===== config.mk =====
export PLATFORM = asap7
export DESIGN_NAME = dcmi_capture
export DESIGN_NICKNAME = d
export VERILOG_FILES = /design/src/rtl/dcmi_capture.sv
export SDC_FILE = /design/constraint.sdc
export NUM_CORES = 1
export LEC_CHECK = 0
export ABC_AREA = 0
export BUFFER_PORTS_ARGS = -buffer_cell BUFx2_ASAP7_75t_R
export CAP_MARGIN = 10
export CORE_MARGIN = 0.75
export CORE_UTILIZATION = 45
export CORNER = WC
export DETAILED_ROUTE_END_ITERATION = 12
export SYNTH_ARGS = -nofsm -noshare
export SYNTH_HDL_FRONTEND = slang
export SYNTH_SLANG_ARGS = --single-unit

===== constraint.sdc =====
# times in ps, capacitances in fF
create_clock -name clk -period 610 [get_ports clk]
set_input_delay 30.5 -clock clk [delete_from_list [all_inputs] [get_ports clk]]
set_output_delay 30.5 -clock clk [all_outputs]
set_load 10 [all_outputs]

===== src/rtl/dcmi_capture.sv =====
`default_nettype none
// ============================================================================
// dcmi_capture: DCMI camera capture, packs 8..14-bit pixels into 32-bit words
// and streams them through a show-ahead word FIFO.   Revision: 1.0
// ============================================================================
module dcmi_capture #(
  parameter int FIFO_DEPTH = 4
) (
  input  logic        clk,
  input  logic        rstn,
  input  logic        capture_en,
  input  logic        snapshot_mode,
  input  logic        vsync_polarity,
  input  logic        hsync_polarity,
  input  logic [1:0]  data_bus_width,
  input  logic        dcmi_vsync,
  input  logic        dcmi_hsync,
  input  logic [13:0] dcmi_data,
  output logic [31:0] out_data,
  output logic        out_last,
  output logic        out_valid,
  input  logic        out_ready,
  output logic        frame_start,
  output logic        frame_end,
  output logic        line_end,
  output logic        overflow,
  input  logic        overflow_clr,
  output logic        capture_active,
  output logic [13:0] line_cnt,
  output logic [13:0] pixel_cnt
);

  localparam int AW = (FIFO_DEPTH > 2) ? $clog2(FIFO_DEPTH) : 1;
  localparam logic [AW:0] FULL_CNT = (AW+1)'(FIFO_DEPTH);
  localparam logic [13:0] CNT_MAX = 14'h3FFF;

  typedef enum logic [1:0] {
    ST_IDLE    = 2'd0,
    ST_WAIT_FS = 2'd1,
    ST_FRAME   = 2'd2
  } state_t;

  state_t      state_q, state_d;
  logic        vsync_s1_q, hsync_s1_q;
  logic [13:0] data_s1_q;
  logic        vs_prev_q, hs_prev_q;
  logic [1:0]  width_q, width_d;
  logic [31:0] pack_q, pack_d;
  logic [1:0]  pack_cnt_q, pack_cnt_d;
  logic        wr_valid_q, wr_valid_d;
  logic [31:0] wr_data_q, wr_data_d;
  logic        wr_last_q, wr_last_d;
  logic [13:0] line_cnt_q, line_cnt_d;
  logic [13:0] pixel_cnt_q, pixel_cnt_d;
  logic        frame_start_q, frame_start_d;
  logic        frame_end_q, frame_end_d;
  logic        line_end_q, line_end_d;
  logic        overflow_q, overflow_d;
  logic        frame_words_q, frame_words_d;
  logic        snap_done_q, snap_done_d;
  logic [AW:0] wr_ptr_q, wr_ptr_d, rd_ptr_q, rd_ptr_d;
  logic [31:0] mem_data_q [FIFO_DEPTH];
  logic        mem_last_q [FIFO_DEPTH];

  logic        w_vs, w_hs, w_vs_rise, w_vs_fall, w_hs_rise, w_hs_fall;
  logic [15:0] w_pix;
  logic [31:0] w_packed;
  logic [1:0]  w_pack_top;
  logic        w_force_last, w_tail_patch;
  logic [AW:0] w_fifo_cnt;
  logic        w_empty, w_full, w_rd_en, w_wr_ok, w_wr_last;
  logic [AW-1:0] w_rd_idx, w_wr_idx, w_tail_idx;

  assign w_vs      = vsync_s1_q ^ vsync_polarity;
  assign w_hs      = hsync_s1_q ^ hsync_polarity;
  assign w_vs_rise = w_vs & ~vs_prev_q;
  assign w_vs_fall = ~w_vs & vs_prev_q;
  assign w_hs_rise = w_hs & ~hs_prev_q;
  assign w_hs_fall = ~w_hs & hs_prev_q;

  always_comb begin
    w_pix = 16'd0;
    case (width_q)
      2'b00:   w_pix = {8'd0, data_s1_q[7:0]};
      2'b01:   w_pix = {6'd0, data_s1_q[9:0]};
      2'b10:   w_pix = {4'd0, data_s1_q[11:0]};
      default: w_pix = {2'd0, data_s1_q};
    endcase
    if (width_q == 2'b00) begin
      w_packed   = pack_q | ({24'd0, w_pix[7:0]} << {pack_cnt_q, 3'b000});
      w_pack_top = 2'd3;
    end else begin
      w_packed   = pack_q | ({16'd0, w_pix} << {pack_cnt_q[0], 4'b0000});
      w_pack_top = 2'd1;
    end
  end

  // A word staged on the same cycle the frame ends becomes the frame's last word.
  assign w_force_last = (state_q == ST_FRAME) && w_vs_fall && (pack_cnt_q == 2'd0);

  always_comb begin
    state_d       = state_q;
    width_d       = width_q;
    pack_d        = pack_q;
    pack_cnt_d    = pack_cnt_q;
    wr_valid_d    = 1'b0;
    wr_data_d     = wr_data_q;
    wr_last_d     = wr_last_q;
    line_cnt_d    = line_cnt_q;
    pixel_cnt_d   = pixel_cnt_q;
    frame_start_d = 1'b0;
    frame_end_d   = 1'b0;
    line_end_d    = 1'b0;
    frame_words_d = frame_words_q | w_wr_ok;
    snap_done_d   = capture_en ? snap_done_q : 1'b0;
    w_tail_patch  = 1'b0;
    case (state_q)
      ST_IDLE: begin
        if (capture_en && !snap_done_q) state_d = ST_WAIT_FS;
      end
      ST_WAIT_FS: begin
        if (w_vs_rise) begin
          state_d       = ST_FRAME;
          frame_start_d = 1'b1;
          line_cnt_d    = 14'd0;
          pixel_cnt_d   = 14'd0;
          pack_d        = 32'd0;
          pack_cnt_d    = 2'd0;
          width_d       = data_bus_width;
          frame_words_d = 1'b0;
        end
      end
      ST_FRAME: begin
        if (w_hs_rise) pixel_cnt_d = 14'd0;
        if (w_vs && w_hs) begin
          pixel_cnt_d = (pixel_cnt_d == CNT_MAX) ? CNT_MAX : pixel_cnt_d + 14'd1;
          if (pack_cnt_q == w_pack_top) begin
            wr_valid_d = 1'b1;
            wr_data_d  = w_packed;
            wr_last_d  = 1'b0;
            pack_d     = 32'd0;
            pack_cnt_d = 2'd0;
          end else begin
            pack_d     = w_packed;
            pack_cnt_d = pack_cnt_q + 2'd1;
          end
        end
        if (w_hs_fall) begin
          line_end_d = 1'b1;
          line_cnt_d = (line_cnt_q == CNT_MAX) ? CNT_MAX : line_cnt_q + 14'd1;
        end
        if (w_vs_fall) begin
          frame_end_d = 1'b1;
          if (pack_cnt_q != 2'd0) begin
            wr_valid_d = 1'b1;
            wr_data_d  = pack_q;
            wr_last_d  = 1'b1;
            pack_d     = 32'd0;
            pack_cnt_d = 2'd0;
          end else if (!wr_valid_q && frame_words_q) begin
            w_tail_patch = 1'b1;
          end
          if (snapshot_mode) snap_done_d = capture_en;
          state_d = (snapshot_mode || !capture_en) ? ST_IDLE : ST_WAIT_FS;
        end
      end
      default: state_d = ST_IDLE;
    endcase
  end

  assign w_fifo_cnt = wr_ptr_q - rd_ptr_q;
  assign w_empty    = (w_fifo_cnt == '0);
  assign w_full     = (w_fifo_cnt == FULL_CNT);
  assign w_rd_en    = ~w_empty & out_ready;
  // A full FIFO still accepts a write when a word leaves on the same edge.
  assign w_wr_ok    = wr_valid_q & (~w_full | w_rd_en);
  assign w_wr_last  = wr_last_q | w_force_last;
  assign w_rd_idx   = rd_ptr_q[AW-1:0];
  assign w_wr_idx   = wr_ptr_q[AW-1:0];
  assign w_tail_idx = wr_ptr_q[AW-1:0] - AW'(1);

  always_comb begin
    wr_ptr_d   = w_wr_ok ? wr_ptr_q + 1'b1 : wr_ptr_q;
    rd_ptr_d   = w_rd_en ? rd_ptr_q + 1'b1 : rd_ptr_q;
    overflow_d = overflow_q;
    if (overflow_clr) overflow_d = 1'b0;
    if (wr_valid_q && w_full && !w_rd_en) overflow_d = 1'b1;
  end

  always_ff @(posedge clk) begin
    if (w_wr_ok) begin
      mem_data_q[w_wr_idx] <= wr_data_q;
      mem_last_q[w_wr_idx] <= w_wr_last;
    end else if (w_tail_patch && !w_empty) begin
      mem_last_q[w_tail_idx] <= 1'b1;
    end
  end

  always_ff @(posedge clk or negedge rstn) begin
    if (!rstn) begin
      state_q       <= ST_IDLE;
      vsync_s1_q    <= 1'b0;
      hsync_s1_q    <= 1'b0;
      data_s1_q     <= 14'd0;
      vs_prev_q     <= 1'b0;
      hs_prev_q     <= 1'b0;
      width_q       <= 2'b00;
      pack_q        <= 32'd0;
      pack_cnt_q    <= 2'd0;
      wr_valid_q    <= 1'b0;
      wr_data_q     <= 32'd0;
      wr_last_q     <= 1'b0;
      line_cnt_q    <= 14'd0;
      pixel_cnt_q   <= 14'd0;
      frame_start_q <= 1'b0;
      frame_end_q   <= 1'b0;
      line_end_q    <= 1'b0;
      overflow_q    <= 1'b0;
      frame_words_q <= 1'b0;
      snap_done_q   <= 1'b0;
      wr_ptr_q      <= '0;
      rd_ptr_q      <= '0;
    end else begin
      state_q       <= state_d;
      vsync_s1_q    <= dcmi_vsync;
      hsync_s1_q    <= dcmi_hsync;
      data_s1_q     <= dcmi_data;
      vs_prev_q     <= w_vs;
      hs_prev_q     <= w_hs;
      width_q       <= width_d;
      pack_q        <= pack_d;
      pack_cnt_q    <= pack_cnt_d;
      wr_valid_q    <= wr_valid_d;
      wr_data_q     <= wr_data_d;
      wr_last_q     <= wr_last_d;
      line_cnt_q    <= line_cnt_d;
      pixel_cnt_q   <= pixel_cnt_d;
      frame_start_q <= frame_start_d;
      frame_end_q   <= frame_end_d;
      line_end_q    <= line_end_d;
      overflow_q    <= overflow_d;
      frame_words_q <= frame_words_d;
      snap_done_q   <= snap_done_d;
      wr_ptr_q      <= wr_ptr_d;
      rd_ptr_q      <= rd_ptr_d;
    end
  end

  assign out_valid      = ~w_empty;
  assign out_data       = w_empty ? 32'd0 : mem_data_q[w_rd_idx];
  assign out_last       = w_empty ? 1'b0 : mem_last_q[w_rd_idx];
  assign frame_start    = frame_start_q;
  assign frame_end      = frame_end_q;
  assign line_end       = line_end_q;
  assign overflow       = overflow_q;
  assign capture_active = (state_q != ST_IDLE);
  assign line_cnt       = line_cnt_q;
  assign pixel_cnt      = pixel_cnt_q;

endmodule
`default_nettype wire


==> metrics.md, run 1 <==
| Metric | Value |
|---|---|
| Worst-skew pair later-pin latency | 145 ps |
| TritonRoute pass-1 iters | 4 |
| IO Count | 93 |
| Remaining DRCs | 0 |
| Slew @ Worst Pin | 233 ps |
| Total negative setup slack | 0 ps |
| Top cell type by total area after synthesis | DFFASRHQNx1 |
| Pin count of the biggest net entering global routing | 79 |
| CP bufs+invs | 3 |
| Slew HR | 27.2% |
| Rows | 76 |
| Critical path launch point type | flop |
| Die footprint | 490 µm² |
| Vias in the first global route | 12500 |
| YS warnings | 1 |
| Filler cells | 2250 |
| Leak pwr | 2380 nW |
| Status | finished, final reports clean |
| Multi-input combinational cell area | 87.8 µm² |
| Number of distinct library cells after synthesis | 42 |
| Detail Placement HPWL | 2830 µm |
| Final setup viols | 0 |
| Fin crit period | 579 ps |
| Post-route ant nets | 0 |
| GR Overflow Total | 0 |
| Util after Layout | 52.0% |
| Clock transition at path regs | 22 ps |
| Die height | 22.1 µm |
| Most frequent cell after synthesis | AOI21x1 |
| GRT Util Overall | 10.7% |
| Layout Cells excl Fill | 1838 |
| DR vias | 13900 |
| Area contributors post-synth | DFFASRHQNx1, DFFHQNx1, AOI21x1, OA21x2, OA211x2 |
| Total Wirelength | 4310 µm |
| Max Freq | 1730 MHz |
| Syn Area/Cell | 0.140 µm² |
| Overall power | 1.86 mW |
| Cell count after synthesis | 1368 |
| Die width | 22.1 µm |
| Sequential area share after synthesis | 45.8% |
| First-pass GRT wire length | 6670 µm |
| WP data arrival | 548 ps |
| Synthesis-to-finish area growth | 14.9% |
| Antenna cells | 0 |
| Wire per inst | 2.35 µm |
| DRT iter0 DRCs | 382 |
| Worst Setup End Kind | output port |
| Clock skew | 12.9 ps |
| Register bit total from synthesis | 262 |
| Gpl congestion | 0.557 |
| CP top delay family | buffers and inverters |
| Core area | 423 µm² |
| Post-synth ARST share | 49.6% |
| Final-report max-slew violation count | 0 |
| Dpl cells | 1657 |
| Longest Clk Path Bufs | 3 |
| Fraction of layout instances using a drive strength above 1 | 31.9% |
| CP required | 580 ps |
| Worst path max stage delay | 85 ps |
| Crit path top cell by count | BUFx3 |
| Commonest cells in the netlist | AOI21x1, DFFHQNx1, INVx1 |
| Initial Utilization | 45.3% |
| Register area | 87.8 µm² |
| Hold crit path type | input port to flop |
| CTS tree | built |
| Crit path max-delay cell type | DFFASRHQNx1 |
| CP Max Fanout | 13 |
| Hold Vio Cnt, Final | 0 |
| Period utilization | 94.9% |
| Clock sink count | 262 |
| CTS Buf Count | 35 |
| MaxCap Viol Count | 0 |
| Crit-path cells | BUFx3 > XOR2x2 > OR3x2 > BUFx3 > OA21x2 > BUFx2 |
| CTS H-tree depth | 2 |
| PwrDens | 8440 nW/µm² |
| Root buf cell | BUFx4 |
| Port Buffer Count | 92 |
| Main synth FF type | DFFHQNx1 |
| Final #Nets | 1685 |
| Peak VDD IR | 4.49 mV |
| RSZ-0062 raised after global routing | no |
| Mapped cell area | 192 µm² |
| Vias per cell | 7.56 |
| Post-synth top area share | 25.7% |
| Worst setup path class | flop to output port |
[registers in the layout, summed over array words and instances (netlist names), 3 cells and up]
register and count:
pack_q 32, rd_ptr_q 3, data_s1_q 14, wr_ptr_q 3, mem_last_q 4, pixel_cnt 14, line_cnt 14, mem_data_q 128
wr_data_q 32
[worst reg2reg max path: cells and delay by family, from the launching register on]
family | cells | stage delay (ps)
AND/OR/NAND/NOR | 3 | 231
buffers and inverters | 3 | 179
flip-flops | 1 | 104
AO/OA/AOI/OAI | 1 | 20
[stage by stage]
stage / area, µm² / hold slack (ps) / setup slack (ps)
2_1_floorplan: 197 / 2.25 / 114
3_3_place_gp: 202 / 37.2 / 77.3
3_5_place_dp: 202 / 37.4 / 73.2
4_1_cts: 220 / 0.239 / 7.69
5_1_grt: 220 / 1.54 / 0.406
6_report: 220 / 5.90 / 31.3
[cells by family after synthesis]
family	count (synthesis)	share of synthesized area, %
DFF	262	45.8
xor gates and xnor gates	10	0.837
other	1	0.0228
and+or+nand+nor	388	18.8
buffers and inverters	264	8.33
AOI/OAI and AO/OA	443	26.2
[per-layer routing]
| layer | vias to the layer above | global-route usage, % | wire (µm) |
|---|---|---|---|
| M7 | - | 0 | 0 |
| M3 | 702 | 21.8 | 2160 |
| M1 | 5290 | - | - |
| M6 | 0 | 0 | 0 |
| M4 | 124 | 2.15 | 326 |
| M5 | 0 | 2.47 | 113 |
| M2 | 7782 | 25.6 | 1710 |
[cell type report]
cell class                 count  share of cell area, %
clock buffer                  60                   4.01
clock inverter                 4                  0.132
inverter                     135                   2.72
multi-input combinational    841                   39.9
sequential                   262                   39.9
tap                          152                   2.01
tie                          130                   2.58
timing repair buffer         254                   8.77
[layout by cell type, fill, tap and decap left out, drive strengths merged, types with 25 or more instances in the layout]
| cell | netlist | layout |
|---|---|---|
| AND3 | 93 | 93 |
| AND4 | 81 | 81 |
| AO21 | 49 | 49 |
| AO32 | 25 | 25 |
| AOI21 | 164 | 164 |
| BUF | 129 | 314 |
| DFFASRHQN | 130 | 130 |
| DFFHQN | 132 | 132 |
| INV | 135 | 139 |
| NAND2 | 92 | 92 |
| NOR2 | 30 | 30 |
| OA21 | 92 | 92 |
| OA211 | 77 | 77 |
| OR3 | 35 | 35 |
| TIEHI | 1 | 130 |
[final timing paths]
path / to / start / slack, ps / cells past startpoint
setup / recovery: out_data[6] / rd_ptr_q[0] / 31 / 6
hold / removal: vs_prev_q / vsync_polarity / 6 / 4
setup reg to reg: mem_data_q[1][16] / wr_ptr_q[0] / 50 / 7
hold reg to reg: mem_data_q[1][5] / mem_data_q[1][5] / 78 / 1
max in group asynchronous: wr_data_q[1] / rstn / 492 / 7
min in group asynchronous: pack_q[10] / rstn / 28 / 6
[power breakdown]
group          switching (mW)  total [mW]  internal, mW
registers              0.0971       0.623         0.525
clock network           0.148       0.359         0.211
logic                   0.548       0.877         0.328
[repair_timing]
action / CTS / global route
endpoints found under the hold margin: 84 / 9
setup buffers: 2 / 2
endpoints found under the setup margin: 34 / 24
hold buffers: 112 / 1
Power figures use the tool's default switching activity.
==> run 2, diff against run 1 <==
--- a/config.mk
+++ b/config.mk
@@ -11,6 +11,7 @@
 export CORE_MARGIN = 0.75
 export CORE_UTILIZATION = 45
 export CORNER = WC
+export CTS_CLUSTER_SIZE = 20
 export DETAILED_ROUTE_END_ITERATION = 12
 export SYNTH_ARGS = -nofsm -noshare
 export SYNTH_HDL_FRONTEND = slang
==> constraint.sdc (replaced) <==
# times in ps, capacitances in fF
create_clock -name clk -period 570 [get_ports clk]
set_input_delay 28.5 -clock clk [delete_from_list [all_inputs] [get_ports clk]]
set_output_delay 28.5 -clock clk [all_outputs]
set_load 10 [all_outputs]
==> run 2 against run 1 <==
  * Register-to-register slack got worse by 36 ps
  * First-iteration DRC count decreased by 3.1%
  * Critical path depth increased by 1
  * Largest power group unchanged
  * Die area unchanged
  * Clock power about the same
  * Core utilization increased by 0.41 points
==> metrics.md, run 2 (same netlist as run 1, synthesis figures left out) <==
| Metric | Value |
|---|---|
| Status | finished, final reports clean (unchanged) |
| Fraction of layout instances using a drive strength above 1 | 32.2% (was 31.9%) |
| R2r setup slk | 14 ps (was 50 ps) |
| CTS tree | built (unchanged) |
| Worst path max stage delay | 110 ps (was 85 ps) |
| CP top delay family | simple AND/OR/NAND/NOR gates (was buffers and inverters) |
| Die footprint | 490 µm² (unchanged) |
| WP data arrival | 671 ps (was 548 ps) |
| Critical Path Stages | 7 (was 6) |
| Final setup viols | 0 (unchanged) |
| Leak pwr | 2430 nW (was 2380 nW) |
| Antenna cells | 0 (unchanged) |
| IO Count | 93 (unchanged) |
| CP bufs+invs | 3 (unchanged) |
| Final hold slack | 16.1 ps (was 5.90 ps) |
| Crit-path cells | BUFx3 > BUFx2 > AND2x2 > OR5x1 > BUFx2 > AND4x1 > AOI21x1 (was BUFx3 > XOR2x2 > OR3x2 > BUFx3 > OA21x2 > BUFx2) |
| Port Buffer Count | 92 (unchanged) |
| Rows | 76 (unchanged) |
| CTS H-tree depth | 2 (unchanged) |
| Final-report max-slew violation count | 0 (unchanged) |
| Core area | 423 µm² (unchanged) |
| Max FFs per register | 128 (unchanged) |
| Vias in the first global route | 12600 (was 12500) |
| Synthesis-to-finish area growth | 15.8% (was 14.9%) |
| CP required | 685 ps (was 580 ps) |
| Crit path max-delay cell type | OR5x1 (was DFFASRHQNx1) |
| Longest Clk Path Bufs | 3 (unchanged) |
| CP Launch Point | rd_ptr_q[0] (unchanged) |
| Die height | 22.1 µm (unchanged) |
| Biggest register | mem_data_q (unchanged) |
| DRT iter0 DRCs | 370 (was 382) |
| R2R cell count | 7 (unchanged) |
| First-pass GRT wire length | 6810 µm (was 6670 µm) |
| Gpl congestion | 0.559 (was 0.557) |
| Pin count of the biggest net entering global routing | 67 (was 79) |
| Critical path launch point type | flop (unchanged) |
| Vias per cell | 7.64 (was 7.56) |
| MaxCap Viol Count | 0 (unchanged) |
| Worst-skew pair later-pin latency | 143 ps (was 145 ps) |
| PwrDens | 9160 nW/µm² (was 8440 nW/µm²) |
| Largest regs | mem_data_q x128, pack_q x32, wr_data_q x32 (unchanged) |
| Fin crit period | 556 ps |
| Worst setup path class | flop to flop (was flop to output port) |
| WHS Path Cells | 6 (was 4) |
| Worst r2r dst | mem_data_q[3][18] (was mem_data_q[1][16]) |
| Die width | 22.1 µm (unchanged) |
| Initial Utilization | 45.3% (unchanged) |
| Clock sink count | 262 (unchanged) |
| Detail Placement HPWL | 2810 µm (was 2830 µm) |
| Clock transition at path regs | 22 ps (about the same) |
| Remaining DRCs | 0 (unchanged) |
| GR Overflow Total | 0 (unchanged) |
| Slew HR | 16.7% (was 27.2%) |
| Peak VDD IR | 6.41 mV (was 4.49 mV) |
| Max Freq | 1800 MHz |
| Worst reg2reg startpoint | rd_ptr_q[0] (was wr_ptr_q[0]) |
| Wire per inst | 2.40 µm (was 2.35 µm) |
| Hold crit path type | input port to flop (unchanged) |
| RSZ-0062 raised after global routing | no (unchanged) |
| CP Max Fanout | 40 (was 13) |
| Period utilization | 97.6% |
| Hold path start | dcmi_vsync (was vsync_polarity) |
| Total negative setup slack | 0 ps (unchanged) |
| Clock skew | 12.0 ps (was 12.9 ps) |
| Crit path top cell by count | BUFx2 (was BUFx3) |
| Slew @ Worst Pin | 267 ps (was 233 ps) |
| Final #Nets | 1695 (was 1685) |
| Root buf cell | BUFx4 (unchanged) |
| GRT Util Overall | 11.0% (was 10.7%) |
| Most common cell after layout, fill and taps aside | BUFx2 (unchanged) |
| Post-route ant nets | 0 (unchanged) |
| CP endpoint | mem_data_q[3][18] (was out_data[6]) |
| CTS Buf Count | 35 (unchanged) |
| Most frequent cells in the layout | BUFx2, AOI21x1, INVx1, DFFHQNx1 (was BUFx2, AOI21x1, DFFHQNx1) |
| Hold Vio Cnt, Final | 0 (unchanged) |
| TritonRoute pass-1 iters | 4 (unchanged) |
| Worst Setup End Kind | flop (was output port) |
| DR vias | 14100 (was 13900) |
| Total Wirelength | 4440 µm (was 4310 µm) |
run 2: cell count changes in the layout (fill, tap and decap cells not counted), sizes merged:
cell  delta
INV      +1
BUF      +9
run 2: area by class of cell:
type                            instances  area [µm²]
Sequential cell                       262        87.8
Timing Repair Buffer                  264        21.7
Tap cell                              152        4.43
Tie cell                              130        5.69
Fill cell                            2309         201
Multi-Input combinational cell        841        87.8
Clock inverter                          5       0.306
Inverter                              135        5.99
Clock buffer                           59        8.21
run 2: what timing repair did:
action / CTS / global route
endpoints found under the setup margin: 33 / 33
pin swaps: 1 / 0
gates cloned: 1 / 0
setup buffers: 5 / 1
hold buffers: 115 / 0
hold endpoints to repair: 90 / 0
run 2: power breakdown:
part	internal [mW]	switching, mW	total, mW
registers	0.562	0.104	0.666
clock network	0.207	0.155	0.362
logic	0.402	0.601	1.01
total	1.17	0.860	2.03
run 2: per-layer routing:
layer	routed length, µm	track usage (%)	share of wire (%)	up-vias
M5	118	2.51	2.7	0
M1	-	-	-	5310
M7	0	0	0	-
M6	0	0	0	0
M2	1770	26.8	40	7937
M4	368	2.22	8.3	120
M3	2180	22.1	49	751
run 2: worst min-delay path by stage:
| stage | to | slack (ps) |
|---|---|---|
| final | vsync_s1_q | 16 |
| after global routing | data_s1_q[7] | 4 |
| after CTS | hs_prev_q | 7 |
| after detailed placement | data_s1_q[12] | 35 |
| after global placement | data_s1_q[10] | 35 |
| after floorplan | data_s1_q[0] | 0.3 |
run 2: per-stage QoR:
step	cell area [µm²]	cells	utilization (%)	setup slack, ps	power (mW)
floorplan	197	1497	-	74.4	1.46
global placement	203	1662	48.0	55.7	1.61
detailed placement	203	1662	48.0	50.6	1.61
CTS	221	1847	52.2	0.311	2.00
global route	222	1848	52.4	0.143	2.10
finish	222	1848	52.4	13.6	2.03
run 2: worst register-to-register path: stages (launching register included):
cell	delay, ps
DFFASRHQNx1	103
BUFx3	48
BUFx2	36
AND2x2	30
OR5x1	110
BUFx2	111
AND4x1	73
AOI21x1	20
==> run 3, diff against run 2 <==
--- a/config.mk
+++ b/config.mk
@@ -13,6 +13,7 @@
 export CORNER = WC
 export CTS_CLUSTER_SIZE = 20
 export DETAILED_ROUTE_END_ITERATION = 12
+export SETUP_SLACK_MARGIN = 15.0
 export SYNTH_ARGS = -nofsm -noshare
 export SYNTH_HDL_FRONTEND = slang
 export SYNTH_SLANG_ARGS = --single-unit
==> run 3 against run 2 <==
  * Via count up 0.28%
  * First-iteration DRC count increased by 7.3%
  * Sequential power about the same
  * Count of clock-buffer cells in the layout unchanged
  * Largest cell class unchanged
  * Global-route usage did not move
  * Non-clock buffer count fell by 1
  * Clock power hardly changed
==> metrics.md, run 3 (same netlist as run 1, synthesis figures left out) <==
| Metric | Value |
|---|---|
| Clock power frac | 18.0% (was 17.8%) |
| Max FFs per register | 128 (unchanged) |
| Die height | 22.1 µm (unchanged) |
| Vias in the first global route | 12600 (unchanged) |
| Total negative setup slack | 0 ps (unchanged) |
| Most frequent cells in the layout | BUFx2, AOI21x1, INVx1, DFFHQNx1 (unchanged) |
| Clock sink count | 262 (unchanged) |
| Critical path launch point type | flop (unchanged) |
| Status | finished, final reports clean (unchanged) |
| Worst path max stage delay | 92 ps (was 110 ps) |
| Overall power | 2.02 mW (was 2.03 mW) |
| CP required | 542 ps (was 685 ps) |
| CTS tree | built (unchanged) |
| Initial Utilization | 45.3% (unchanged) |
| GR Overflow Total | 0 (unchanged) |
| Fin crit period | 544 ps (was 556 ps) |
| Fraction of layout instances using a drive strength above 1 | 32.2% (about the same) |
| WP data arrival | 515 ps (was 671 ps) |
| Hold crit path type | input port to flop (unchanged) |
| Slew @ Worst Pin | 265 ps (was 267 ps) |
| MaxCap Viol Count | 0 (unchanged) |
| Antenna cells | 0 (unchanged) |
| Worst setup path class | flop to output port (was flop to flop) |
| Port Buffer Count | 92 (unchanged) |
| GRT Util Overall | 11.0% (unchanged) |
| PwrDens | 9110 nW/µm² (was 9160 nW/µm²) |
| Core area | 423 µm² (unchanged) |
| Synthesis-to-finish area growth | 15.6% (was 15.8%) |
| Hold Vio Cnt, Final | 0 (unchanged) |
| Die width | 22.1 µm (unchanged) |
| Rows | 76 (unchanged) |
| Clock skew | 11.7 ps (was 12.0 ps) |
| Worst Setup End Kind | output port (was flop) |
| CP Max Fanout | 16 (was 40) |
| Root buf cell | BUFx4 (unchanged) |
| Sequential power share | 33.0% (was 32.8%) |
| Slew HR | 17.2% (was 16.7%) |
| Slack of the critical path | 26.5 ps (was 13.6 ps) |
| Logic pwr share | 49.0% (was 49.4%) |
| Internal | 1.16 mW (was 1.17 mW) |
| Biggest register | mem_data_q (unchanged) |
| Leak pwr | 2420 nW (was 2430 nW) |
| Peak VDD IR | 6.42 mV (was 6.41 mV) |
| Longest Clk Path Bufs | 3 (unchanged) |
| Switch share | 42.5% (was 42.3%) |
| Worst-skew pair later-pin latency | 143 ps (about the same) |
| Final #Nets | 1694 (was 1695) |
| R2R cell count | 7 (unchanged) |
| Final setup viols | 0 (unchanged) |
| R2r setup slk | 34 ps (was 14 ps) |
| Pin count of the biggest net entering global routing | 67 (unchanged) |
| Clock transition at path regs | 22 ps (about the same) |
| Vias per cell | 7.66 (was 7.64) |
| Total Wirelength | 4430 µm (was 4440 µm) |
| Die footprint | 490 µm² (unchanged) |
| Detail Placement HPWL | 2810 µm (unchanged) |
| CTS H-tree depth | 2 (unchanged) |
| Most common cell after layout, fill and taps aside | BUFx2 (unchanged) |
| TritonRoute pass-1 iters | 4 (unchanged) |
| Largest regs | mem_data_q x128, pack_q x32, wr_data_q x32 (unchanged) |
| Period utilization | 95.4% (was 97.6%) |
| Post-route ant nets | 0 (unchanged) |
| NetSw | 0.857 mW (was 0.860 mW) |
| First-pass GRT wire length | 6810 µm (unchanged) |
| Final-report max-slew violation count | 0 (unchanged) |
| WHS Path Cells | 6 (unchanged) |
| Crit path max-delay cell type | DFFASRHQNx1 (was OR5x1) |
| Remaining DRCs | 0 (unchanged) |
| Gpl congestion | 0.559 (unchanged) |
| Dpl ws | 50.6 ps (unchanged) |
| DR vias | 14200 (was 14100) |
| Max Freq | 1840 MHz (was 1800 MHz) |
| Wire per inst | 2.40 µm (about the same) |
| Crit-path cells | BUFx6f > XOR2x2 > OR3x2 > BUFx6f > OA21x2 > BUFx3 (was BUFx3 > BUFx2 > AND2x2 > OR5x1 > BUFx2 > AND4x1 > AOI21x1) |
| RSZ-0062 raised after global routing | yes (was no) |
| CTS Buf Count | 35 (unchanged) |
| DRT iter0 DRCs | 397 (was 370) |
| IO Count | 93 (unchanged) |
| Crit path top cell by count | BUFx6f (was BUFx2) |
run 3: cell types whose count changed in the layout (fill, tap and decap cells not counted):
cell,before,now
BUFx10,0,1
BUFx6f,13,7
BUFx8,34,33
BUFx3,31,36
BUFx2,220,221
BUFx4f,12,11
run 3: worst paths after layout:
kind	endpoint	startpoint
max	out_data[19]	rd_ptr_q[0]
min	vsync_s1_q	dcmi_vsync
max reg2reg	mem_data_q[3][17]	rd_ptr_q[0]
min reg2reg	mem_data_q[1][6]	mem_data_q[1][6]
max in group asynchronous	pixel_cnt[1]	rstn
min in group asynchronous	pixel_cnt[2]	rstn
run 3: power groups by stage:
stage          Combinational, mW  Sequential [mW]  Clock, mW
4_1_cts                    0.984            0.666      0.367
3_5_place_dp               0.932            0.679          0
3_3_place_gp               0.930            0.677          0
2_1_floorplan              0.801            0.656          0
6_report                   0.989            0.666      0.362
5_1_grt                     1.03            0.675      0.382
run 3: final cells by class:
cell class	count	area, µm²
clock inverters	5	0.306
multi-input cells	841	87.8
tie cells	130	5.69
clock buffers	59	8.21
flip-flops and latches	262	87.8
fillers	2323	202
repair buffers	263	21.2
inverters	135	5.99
well taps	152	4.43
run 3: layer usage:
layer,routed length [µm],part of all wire [%],global-route usage [%],vias up
M7,0,0,0,-
M6,0,0,0,0
M5,116,2.6,2.51,0
M4,371,8.4,2.23,118
M3,2190,49,22.0,781
M2,1760,40,26.9,7950
M1,-,-,-,5308
run 3: timing repair:
action	in CTS	in global routing
cloned	1	0
endpoints found under the setup margin	33	33
hold endpoints to repair	90	0
pin swaps	1	0
setup buffers	4	1
hold buffers	115	0
run 3: critical path: cells and delay by family, from the launching register on:
| kind | cells | cell delay [ps] |
|---|---|---|
| compound gates | 1 | 34 |
| xor+xnor | 1 | 41 |
| buf+inv | 3 | 129 |
| flops | 1 | 92 |
| simple gates | 1 | 70 |
run 3: metrics by stage:
step	utilization, %	cells	cell area, µm²	hold slack [ps]
finish	52.3	1847	221	16.0
floorplan	-	1497	197	0.252
global placement	48.0	1662	203	35.2
CTS	52.2	1846	221	6.78
detailed placement	48.0	1662	203	35.4
global route	52.3	1847	221	3.59
